## src/rtl/fwd_pkg.sv

```systemverilog
// Shared types for the EX operand forwarding controller: mux select codes,
// pipeline stage record and the zero-register index.
package fwd_pkg;

  localparam int REG_ADDR_W = 5;
  localparam int ZERO_REG   = 31;

  typedef enum logic [1:0] {
    FWD_RF    = 2'b00,
    FWD_EXMEM = 2'b01,
    FWD_MEMWB = 2'b10,
    FWD_IMM   = 2'b11
  } fwd_sel_t;

  typedef struct packed {
    logic                  valid;
    logic [REG_ADDR_W-1:0] rd;
    logic                  regwrite;
    logic                  memread;
  } stage_info_t;

  function automatic logic is_fwd(input fwd_sel_t s);
    return (s == FWD_EXMEM) || (s == FWD_MEMWB);
  endfunction

endpackage

```

## src/rtl/fwd_match.sv

```systemverilog
// Combinational forwarding match of one source register against the
// instructions currently in EX and MEM; the EX producer is the newer one.
module fwd_match
  import fwd_pkg::*;
#(
  parameter logic [REG_ADDR_W-1:0] ZERO_IDX = REG_ADDR_W'(ZERO_REG)
) (
  input  logic [REG_ADDR_W-1:0] src,
  input  stage_info_t           ex,
  input  stage_info_t           mem,
  output fwd_sel_t              sel
);

  // Load-ness does not affect the select; stall logic covers load-use.
  logic unused_memread;
  assign unused_memread = ex.memread ^ mem.memread;

  always_comb begin
    sel = FWD_RF;
    if (src != ZERO_IDX) begin
      if (ex.valid && ex.regwrite && ex.rd == src)
        sel = FWD_EXMEM;
      else if (mem.valid && mem.regwrite && mem.rd == src)
        sel = FWD_MEMWB;
    end
  end

endmodule

```

## src/rtl/operand_fwd_ctrl.sv

```systemverilog
// Registered EX operand-mux select generation with load-use stall detection.
// Optional perf counters enabled by macro OPERAND_FWD_PERF_CNT_EN.
module operand_fwd_ctrl #(
  parameter int REG_ADDR_W = 5,
  parameter int ZERO_REG   = 31
`ifdef OPERAND_FWD_PERF_CNT_EN
  , parameter int CNT_W    = 16
`endif
) (
  input  logic                  clk,
  input  logic                  reset_n,
  input  logic                  id_valid,
  input  logic [REG_ADDR_W-1:0] id_rn,
  input  logic [REG_ADDR_W-1:0] id_rm,
  input  logic [REG_ADDR_W-1:0] id_rd,
  input  logic                  id_regwrite,
  input  logic                  id_memread,
  input  logic                  id_use_imm,
  input  logic                  flush,
  output logic [1:0]            ex_sel_a,
  output logic [1:0]            ex_sel_b,
  output logic                  ex_valid,
  output logic                  stall
`ifdef OPERAND_FWD_PERF_CNT_EN
  , output logic [CNT_W-1:0]    fwd_count
  , output logic [CNT_W-1:0]    stall_count
`endif
);
  import fwd_pkg::*;

  localparam logic [REG_ADDR_W-1:0] ZR = REG_ADDR_W'(ZERO_REG);

  stage_info_t ex_q, mem_q;
  fwd_sel_t    sel_a_q, sel_b_q, match_a, match_b, sel_b_d;
  logic        hazard, advance;

  fwd_match #(.ZERO_IDX(ZR)) u_match_a (.src(id_rn), .ex(ex_q), .mem(mem_q), .sel(match_a));
  fwd_match #(.ZERO_IDX(ZR)) u_match_b (.src(id_rm), .ex(ex_q), .mem(mem_q), .sel(match_b));

  assign sel_b_d = id_use_imm ? FWD_IMM : match_b;

  // A load in EX cannot supply its data to the next instruction in time.
  assign hazard  = ex_q.valid && ex_q.memread && (ex_q.rd != ZR) &&
                   ((ex_q.rd == id_rn) || (ex_q.rd == id_rm && !id_use_imm));
  assign stall   = reset_n && id_valid && !flush && hazard;
  assign advance = id_valid && !flush && !stall;

  always_ff @(posedge clk) begin
    if (!reset_n) begin
      ex_q    <= '0;
      mem_q   <= '0;
      sel_a_q <= FWD_RF;
      sel_b_q <= FWD_RF;
    end else begin
      mem_q <= '{valid: ex_q.valid, rd: ex_q.rd, regwrite: ex_q.regwrite, memread: 1'b0};
      if (advance) begin
        ex_q    <= '{valid: 1'b1, rd: id_rd, regwrite: id_regwrite, memread: id_memread};
        sel_a_q <= match_a;
        sel_b_q <= sel_b_d;
      end else begin
        ex_q    <= '0;
        sel_a_q <= FWD_RF;
        sel_b_q <= FWD_RF;
      end
    end
  end

  assign ex_sel_a = sel_a_q;
  assign ex_sel_b = sel_b_q;
  assign ex_valid = ex_q.valid;

`ifdef OPERAND_FWD_PERF_CNT_EN
  logic fwd_hit;
  assign fwd_hit = advance && (is_fwd(match_a) || is_fwd(sel_b_d));

  always_ff @(posedge clk) begin
    if (!reset_n) begin
      fwd_count   <= '0;
      stall_count <= '0;
    end else begin
      if (fwd_hit && fwd_count != '1)
        fwd_count <= fwd_count + CNT_W'(1);
      if (stall && stall_count != '1)
        stall_count <= stall_count + CNT_W'(1);
    end
  end
`endif

endmodule

```

## config.mk

```make
export PLATFORM = ihp-sg13g2
export DESIGN_NAME = operand_fwd_ctrl
export DESIGN_NICKNAME = d
export VERILOG_FILES = /design/src/rtl/fwd_pkg.sv /design/src/rtl/fwd_match.sv /design/src/rtl/operand_fwd_ctrl.sv
export SDC_FILE = /design/constraint.sdc
export NUM_CORES = 1
export LEC_CHECK = 0
export ABC_AREA = 1
export BUFFER_PORTS_ARGS = -buffer_cell sg13g2_buf_2
export CORE_MARGIN = 20
export CORE_UTILIZATION = 40
export DETAILED_ROUTE_END_ITERATION = 16
export GPL_TIMING_DRIVEN = 0
export PLACE_DENSITY = 0.66
export REMOVE_ABC_BUFFERS = 1
export SLEW_MARGIN = 20
export SYNTH_ARGS = -nofsm -noshare
export SYNTH_HDL_FRONTEND = slang
export SYNTH_SLANG_ARGS = --single-unit
```

## constraint.sdc

```tcl
create_clock -name clk -period 0.8 [get_ports clk]
set_input_delay 0.16 -clock clk [delete_from_list [all_inputs] [get_ports clk]]
set_output_delay 0.16 -clock clk [all_outputs]
set_load 0.02 [all_outputs]
```

==> results of run 1 <==
## synth_stat cells (all sizes together)
master,count
a21oi,3
a22oi,3
and2,2
dfrbpq,19
inv,19
nand2,14
nand2b,2
nand3,9
nand4,2
nor2,9
nor2b,12
nor3,2
o21ai,2
tiehi,1
xnor2,5
xor2,10
## routing by layer
metal	vias up	share of wire, %	global-route usage, %
Metal5	-	0	0
Metal4	0	5.5	0.348
Metal3	24	38	5.83
Metal2	293	56	10.7
Metal1	457	-	-
## kinds of logic (layout without fill, tap and decap cells)
group | after synthesis | count (layout) | share of synthesized area, %
simple gates | 52 | 52 | 25.0
other cells | 1 | 19 | 0.407
xor+xnor | 15 | 15 | 12.2
buf+inv | 19 | 56 | 5.80
compound gates | 8 | 8 | 4.37
flops | 19 | 19 | 52.2
## critical path, cell delays in order (launching register included)
cell and delay [ps]:
dfrbpq_2 210, xnor2_1 90, nand2_1 70, nor2b_2 60, nand3_1 80, nand2_1 60
nand2_2 60, buf_1 80, buf_2 80, nand2_2 60, buf_8 100, nor2b_1 30
## worst max-delay path by stage
| stage | cells past startpoint | startpoint | endpoint |
|---|---|---|---|
| floorplan | 7 | ex_q[3]$_SDFF_PN0_ | stall |
| global route | 8 | ex_q[2]$_SDFF_PN0_ | stall |
| CTS | 8 | ex_q[3]$_SDFF_PN0_ | stall |
| detailed placement | 10 | id_rm[0] | ex_q[6]$_SDFF_PN0_ |
| finish | 11 | ex_q[2]$_SDFF_PN0_ | ex_q[0]$_SDFF_PN0_ |
| global placement | 8 | ex_q[3]$_SDFF_PN0_ | stall |
## sequential cells by signal, indices dropped and copies added (netlist names)
register	flops
ex_q	7
ex_sel_a	2
ex_sel_b	2
ex_valid	1
mem_q	7
## repair_timing
action,in CTS,in global routing
setup buffers,2,1
endpoints found under the setup margin,13,13
hold buffers,0,0
cloned,0,0
pin swaps,3,1
resized for setup,10,6
## stage by stage
stage          utilization (%)  setup TNS [ps]  cell area, sq um  cells
2_1_floorplan                -            -234              1910    132
3_3_place_gp              53.8           -2030              2160    159
3_5_place_dp              54.0           -2710              2160    160
4_1_cts                   56.7           -2640              2270    168
5_1_grt                   57.4           -4760              2300    169
6_report                  57.4           -3370              2300    169
## layout make-up
type	count	area, sq um
tie	19	138
timing repair buffer	31	307
multi-input combinational	75	753
clock buffer	5	45.4
inverter	19	111
sequential	19	940
clock inverter	1	5.44
fill	243	1710
## power groups by stage
stage | clock (mW) | combinational (mW) | sequential (mW)
5_1_grt | 0.372 | 0.159 | 1.31
6_report | 0.326 | 0.144 | 1.31
4_1_cts | 0.339 | 0.139 | 1.31
3_3_place_gp | 0 | 0.130 | 1.33
3_5_place_dp | 0 | 0.134 | 1.33
2_1_floorplan | 0 | 0.0718 | 1.33
==> results.md, run 1 <==
* Metal4 WL at 171 um
* WL/cell at 18.5 um
* Power per standard cell area at 775 mW/mm^2
* Routability cong. at 0.500
* Max clock buf depth at 2
* Total gr overflow at 0
* Worst slew pin tran at 110 ps
* Commonest non-fill, non-tap cell in the layout: buf_2
* Initial antenna violation count at 0
* CORE AREA at 0.00401 sq mm
* Chip Height at 107 um
* First-pass GRT wire length at 4730 um
* Final Hold Viols at 0
* CP Launch Type: flop
* Post-DRT Antenna Nets at 0
* Total number of vias at 774
* Number of synthesized register bits at 19
* Switching power at 0.277 mW
* CTS tree: done
* Crit Path Class: flop to flop
* Overall routing resource usage at 4.06%
* 1st-pass router iterations at 4
* Clock Power Share at 18.3%
* Post-synthesis instance area at 0.00178 sq mm
* Failing checks: negative setup slack
* Reg2reg start: ex_q[2]$_SDFF_PN0_
* Nets at 192
* Crit path max fanout at 8
* Post-synth cell types at 18
* Die outline width at 107 um
* Cell chosen for the clock root: buf_2
* Final setup violation count at 13
* Internal power at 1.51 mW
* Layout cell share with drive strength beyond 1 at 27.8%
* Seq/Total Area, Yosys at 52.2%
* Top-area cell type share of the netlist area at 52.2%
* Mapped Cells at 114
* Clk sinks at 19
* Leak at 114 nW
* Max Freq at 920 MHz
* Sequential Power Share at 73.6%
* Hold Slack at 120 ps
* Die area at 0.0114 sq mm
* IO buf count at 27
* Setup crit end kind: flop
* Sw frac at 15.5%
* HPWL after detailed placement at 2610 um
* Worst reg-to-reg path cell count at 11
* Req. time, crit path at 870 ps
* Tap Count at 0
* Crit path DAT at 1160 ps
* Final period util at 136%
* Hold path depth at 2
* Area grow syn2layout at 29.0%
* Largest area contributor in the synthesized netlist: dfrbpq_1
* Syn Area/Cell at 15.6 sq um
* Initial core utilization at 44.5%
* Comb pwr share at 8.1%
* Clk Latency, worst-skew pair at 190 ps
* Hold Path Class: primary input to flop
* Worst Slack Setup Final at -287 ps
* Hold_sp: id_rd[3]
* Skew final at 11.1 ps
* Commonest non-fill, non-tap cells in the layout: 32 x buf_2, 19 x tiehi, 18 x inv_1
* DRC viols at 0
* Total power at 1.78 mW
* Final Max Slew Viols at 0
* Area contributors post-synth: dfrbpq_1 52%, xor2_1 8.1%, inv_1 5.8%, nor2b_1 5.6%, nand2_1 4.9%
* Max_cap viols at 0
* Rel. slew slack at 95.6%
* H-tree lvl count at 2
* Unrepaired setup endpoints after global routing: yes
* Outcome: complete, but fails checks
* Hold path endpoint: ex_q[5]$_SDFF_PN0_
* CTS buffer count at 5
* Register-to-register setup slack at -290 ps
* I/O pins at 28
* Vias in the first global route at 784
* Largest net degree at the start of global routing at 9
* Wl on Metal2 at 1770 um
* Pre-CTS WS at -276 ps
* Yosys warnings at 1
* Max-fanout violation count at 0
* Clk pin slew, worst setup/hold paths at 50 ps
* # rows at 16
* DRT Wirelength at 3130 um
* Routed vias/inst at 4.58
* Worst r2r dst: ex_q[0]$_SDFF_PN0_
* ANT cells at 0
* Metal3 WL at 1200 um
* VDD IR-drop max at 5.36 mV
* Min Tclk post-route at 1090 ps
* DR iter-0 viols at 52
(Power assumes the default switching activity.)
==> run 2, diff against run 1 <==
--- a/constraint.sdc
+++ b/constraint.sdc
@@ -3,2 +3,2 @@
 set_output_delay 0.16 -clock clk [all_outputs]
-set_load 0.02 [all_outputs]
+set_load 0.01 [all_outputs]
==> results.md, run 2 (synthesis gave the netlist of run 1 again) <==
* Setup crit end kind: output pin
* Clk sinks at 19
* Final setup violation count at 13
* Dominant delay contributor by cell family on the critical path: simple AND/OR/NAND/NOR gates
* Min Tclk post-route at 1080 ps
* Metal3 WL at 1180 um
* # rows at 16
* Comb pwr share at 7.8%
* Failing checks: negative setup slack
* Outcome: complete, but fails checks
* Clock Power Share at 18.3%
* Largest net degree at the start of global routing at 9
* Clk pin slew, worst setup/hold paths at 50 ps
* Crit path max fanout at 4
* I/O pins at 28
* Register-to-register setup slack at -200 ps
* Total power at 1.78 mW
* Die outline width at 107 um
* Hold_buf cts at 0
* Skew final at 9.11 ps
* Max-fanout violation count at 0
* Unrepaired setup endpoints after global routing: yes
* Max incr delay on CP at 220 ps
* Final std cells w/o fill at 169
* Total number of vias at 769
* Final Max Slew Viols at 0
* Internal power at 1.50 mW
* Routed vias/inst at 4.55
* CTS buffer count at 5
* Vias in the first global route at 788
* Crit-path slowest cell: dfrbpq_2
* H-tree lvl count at 2
* Max_cap viols at 0
* CP bufs+invs at 2
* DRT Wirelength at 3080 um
* Sw frac at 15.3%
* Sequential Power Share at 73.9%
* WL/cell at 18.2 um
* Final Cell Area at 0.00228 sq mm
* HPWL after detailed placement at 2610 um
* ANT cells at 0
* CTS tree: done
* Wl on Metal2 at 1710 um
* Hold Path Class: primary input to flop
* Post-DRT Antenna Nets at 0
* Fill count at 243
* Dpl cells at 160
* IO buf count at 27
* 1st-pass router iterations at 4
* Initial antenna violation count at 0
* First-pass GRT wire length at 4740 um
* Dpl cell area at 0.00216 sq mm
* Crit path DAT at 920 ps
* DR iter-0 viols at 53
* Max clock buf depth at 2
* CP cell instances: xnor2_1, nand2_1, nor2b_2, nand3_1, nand2_1, nand2_2, inv_2, buf_8
* Cell chosen for the clock root: buf_2
* Largest registers: ex_q x7, mem_q x7
* CP Launch Type: flop
* Metal4 WL at 192 um
* Power per standard cell area at 779 mW/mm^2
* Final Util at 56.9%
* DRC viols at 0
* Max Freq at 924 MHz
* Worst slew pin tran at 107 ps
* Commonest non-fill, non-tap cell in the layout: buf_2
* Die area at 0.0114 sq mm
* Nets at 192
* Rel. slew slack at 95.7%
* Hold Slack at 119 ps
* Req. time, crit path at 640 ps
* Chip Height at 107 um
* Switching power at 0.272 mW
* Total gr overflow at 0
* Leak at 115 nW
* Overall routing resource usage at 4.07%
* Area grow syn2layout at 27.9%
* Final Hold Viols at 0
* Commonest non-fill, non-tap cells in the layout: 31 x buf_2, 19 x inv_1, 19 x tiehi
* CORE AREA at 0.00401 sq mm
* Tap Count at 0
* VDD IR-drop max at 4.98 mV
* Cell repeated most along the worst path: nand2_1
* Crit Path Class: flop to output pin
* Final period util at 135%
* Routability cong. at 0.500
* Initial core utilization at 44.5%
* Clk Latency, worst-skew pair at 190 ps
* Worst Slack Setup Final at -282 ps
* Layout cell share with drive strength beyond 1 at 24.9%
==> run 2: metrics by stage <==
| stage | setup slack (ps) | setup TNS, ps |
|---|---|---|
| after global placement | -175 | -2020 |
| final | -282 | -2570 |
| after CTS | -307 | -2610 |
| after floorplan | -27.1 | -202 |
| after global routing | -416 | -4080 |
| after detailed placement | -276 | -2690 |
==> run 2: per-layer routing <==
layer / global-route usage (%) / up-vias / share of wire (%)
Metal4: 0.348 / 0 / 6.2
Metal1: - / 458 / -
Metal2: 10.7 / 285 / 56
Metal5: 0 / - / 0
Metal3: 5.87 / 26 / 38
==> run 2: worst paths after layout <==
kind,startpoint,to,cells past startpoint
setup / recovery,ex_q[3]$_SDFF_PN0_,stall,8
hold reg to reg,ex_q[1]$_SDFF_PN0_,mem_q[1]$_SDFF_PN0_,2
setup reg to reg,ex_q[3]$_SDFF_PN0_,ex_q[1]$_SDFF_PN0_,10
hold / removal,id_rd[3],ex_q[5]$_SDFF_PN0_,2
==> run 2: worst register-to-register path: stages (launching register included) <==
cell,delay [ps]
dfrbpq_2,220
xnor2_1,90
nand2_1,70
nor2b_2,60
nand3_1,80
nand2_1,50
nand2_2,60
buf_1,90
nand2_2,60
buf_8,90
nor2b_1,30
==> run 2: timing repair <==
action,in CTS,in global routing
endpoints found under the setup margin,13,13
setup buffers,3,1
pin swaps,3,2
resized for setup,8,2
==> run 2: power by group through the flow <==
| stage | clock [mW] | sequential [mW] | combinational [mW] |
|---|---|---|---|
| after global placement | 0 | 1.33 | 0.129 |
| after CTS | 0.339 | 1.31 | 0.137 |
| final | 0.325 | 1.31 | 0.138 |
| after global routing | 0.372 | 1.31 | 0.154 |
| after floorplan | 0 | 1.33 | 0.0718 |
| after detailed placement | 0 | 1.33 | 0.133 |
==> run 2: cell type report <==
class,instances,area (sq um),area share (%)
clock buffer,5,45.4,1.99
clock inverter,1,5.44,0.239
inverter,19,105,4.62
multi-input combinational,75,740,32.5
sequential,19,940,41.2
tie,19,138,6.05
timing repair buffer,31,305,13.4
==> run 3, diff against run 2 <==
==> constraint.sdc (replaced) <==
create_clock -name clk -period 0.8 [get_ports clk]
set_input_delay 0.08 -clock clk [delete_from_list [all_inputs] [get_ports clk]]
set_output_delay 0.08 -clock clk [all_outputs]
set_load 0.01 [all_outputs]
==> results.md, run 3 (synthesis gave the netlist of run 1 again) <==
* Layout cell share with drive strength beyond 1 at 27.8%
* Final std cells w/o fill at 169
* Grt Metal3 use at 5.87%
* Total gr overflow at 0
* Dpl cell area at 0.00216 sq mm
* Rel. slew slack at 95.7%
* I/O pins at 28
* Unrepaired setup endpoints after global routing: yes
* Clk Latency, worst-skew pair at 190 ps
* Max-fanout violation count at 0
* Req. time, crit path at 720 ps
* Dpl cells at 160
* Hold Path Class: primary input to flop
* Skew final at 8.65 ps
* Commonest non-fill, non-tap cells in the layout: 32 x buf_2, 19 x tiehi, 18 x inv_1
* HPWL after detailed placement at 2610 um
* ANT cells at 0
* Cell chosen for the clock root: buf_2
* Routed vias/inst at 4.63
* Nets at 192
* Register-to-register setup slack at -150 ps
* CP Launch Type: flop
* 1st-pass router iterations at 4
* Final period util at 127%
* Overall routing resource usage at 4.06%
* Metal2 usage at 10.7%
* First-pass GRT wire length at 4740 um
* Post-DRT Antenna Nets at 0
* Setup crit end kind: output pin
* Hold path depth at 2
* Final Util at 57.4%
* Largest registers: ex_q x7, mem_q x7
* Crit path DAT at 940 ps
* Clk pin slew, worst setup/hold paths at 50 ps
* # rows at 16
* Total power at 1.78 mW
* Die area at 0.0114 sq mm
* Pre-CTS WS at -270 ps
* Largest net degree at the start of global routing at 9
* Metal3 WL at 1200 um
* Vias in the first global route at 789
* Final Max Slew Viols at 0
* DR iter-0 viols at 58
* Metal4 WL at 191 um
* Hold_sp: id_rd[3]
* Metal4 Track Usage GR at 0.348%
* Crit Path Class: flop to output pin
* Max Freq at 980 MHz
* Commonest non-fill, non-tap cell in the layout: buf_2
* Wl on Metal2 at 1720 um
* Failing checks: negative setup slack
* Hold_buf cts at 0
* Initial antenna violation count at 0
* Initial core utilization at 44.5%
* Power per standard cell area at 775 mW/mm^2
* Final Hold Viols at 0
* Worst slew pin tran at 107 ps
* VDD IR-drop max at 5.56 mV
* Clk sinks at 19
* Max clock buf depth at 2
* CTS buffer count at 5
* H-tree lvl count at 2
* Area grow syn2layout at 29.0%
* Worst reg-to-reg path cell count at 9
* Tap Count at 0
* Hold path endpoint: ex_q[5]$_SDFF_PN0_
* DRT Wirelength at 3100 um
* DRC viols at 0
* Worst r2r dst: ex_q[0]$_SDFF_PN0_
* GRT Max-Usage Layer: Metal2
* Leak at 114 nW
* Max_cap viols at 0
* Outcome: complete, but fails checks
* WL/cell at 18.4 um
* Total number of vias at 783
* Min Tclk post-route at 1020 ps
* Crit path max fanout at 4
* Final Cell Area at 0.00230 sq mm
* Final setup violation count at 13
* CTS tree: done
* Worst Slack Setup Final at -220 ps
* CORE AREA at 0.00401 sq mm
* Routability cong. at 0.500
* Die outline width at 107 um
* Reg2reg start: ex_q[3]$_SDFF_PN0_
* IO buf count at 27
* Chip Height at 107 um
run 3: critical path: stages (launching register included):
cell and delay, ps:
dfrbpq_2 220, xnor2_1 90, nand2_1 70, nor2b_2 60, nand3_1 80, nand2_1 50
nand2_2 70, inv_2 40, buf_8 70
run 3: layer usage:
layer | part of all wire, % | vias to the layer above
Metal3 | 39 | 33
Metal5 | 0 | -
Metal2 | 55 | 293
Metal1 | - | 457
Metal4 | 6.2 | 0
run 3: final cells by class:
type                    count  area [sq um]
clock buffers               5          45.4
clock inverters             1          5.44
fillers                   243          1710
inverters                  19           111
multi-input cells          75           753
flip-flops and latches     19           940
tie cells                  19           138
repair buffers             31           307
run 3: worst max-delay path by stage:
stage / slack (ps) / from / depth (start not counted) / to
finish: -220 / ex_q[3]$_SDFF_PN0_ / 8 / stall
global route: -350 / ex_q[2]$_SDFF_PN0_ / 8 / stall
CTS: -240 / ex_q[3]$_SDFF_PN0_ / 8 / stall
detailed placement: -270 / ex_q[3]$_SDFF_PN0_ / 9 / ex_q[6]$_SDFF_PN0_
global placement: -180 / ex_q[3]$_SDFF_PN0_ / 8 / ex_sel_b[1]$_SDFF_PN0_
floorplan: -30 / ex_q[3]$_SDFF_PN0_ / 8 / ex_sel_b[1]$_SDFF_PN0_
run 3: per-stage QoR:
step / hold WS (ps) / setup TNS, ps
after global routing: 11.3 / -3310
after global placement: 233 / -1940
after floorplan: 159 / -198
after detailed placement: 234 / -2540
final: 38.5 / -1830
after CTS: 26.0 / -1860
run 3: repair_timing:
action / 4_1_cts / 5_1_grt
pin swaps: 3 / 2
setup buffers: 3 / 1
endpoints found under the setup margin: 13 / 13
resized for setup: 10 / 6
run 3: power breakdown:
part | internal [mW] | switching [mW] | total (mW)
clock network | 0.128 | 0.197 | 0.325
logic | 0.0762 | 0.0668 | 0.143
registers | 1.30 | 0.0101 | 1.31
total | 1.51 | 0.274 | 1.78
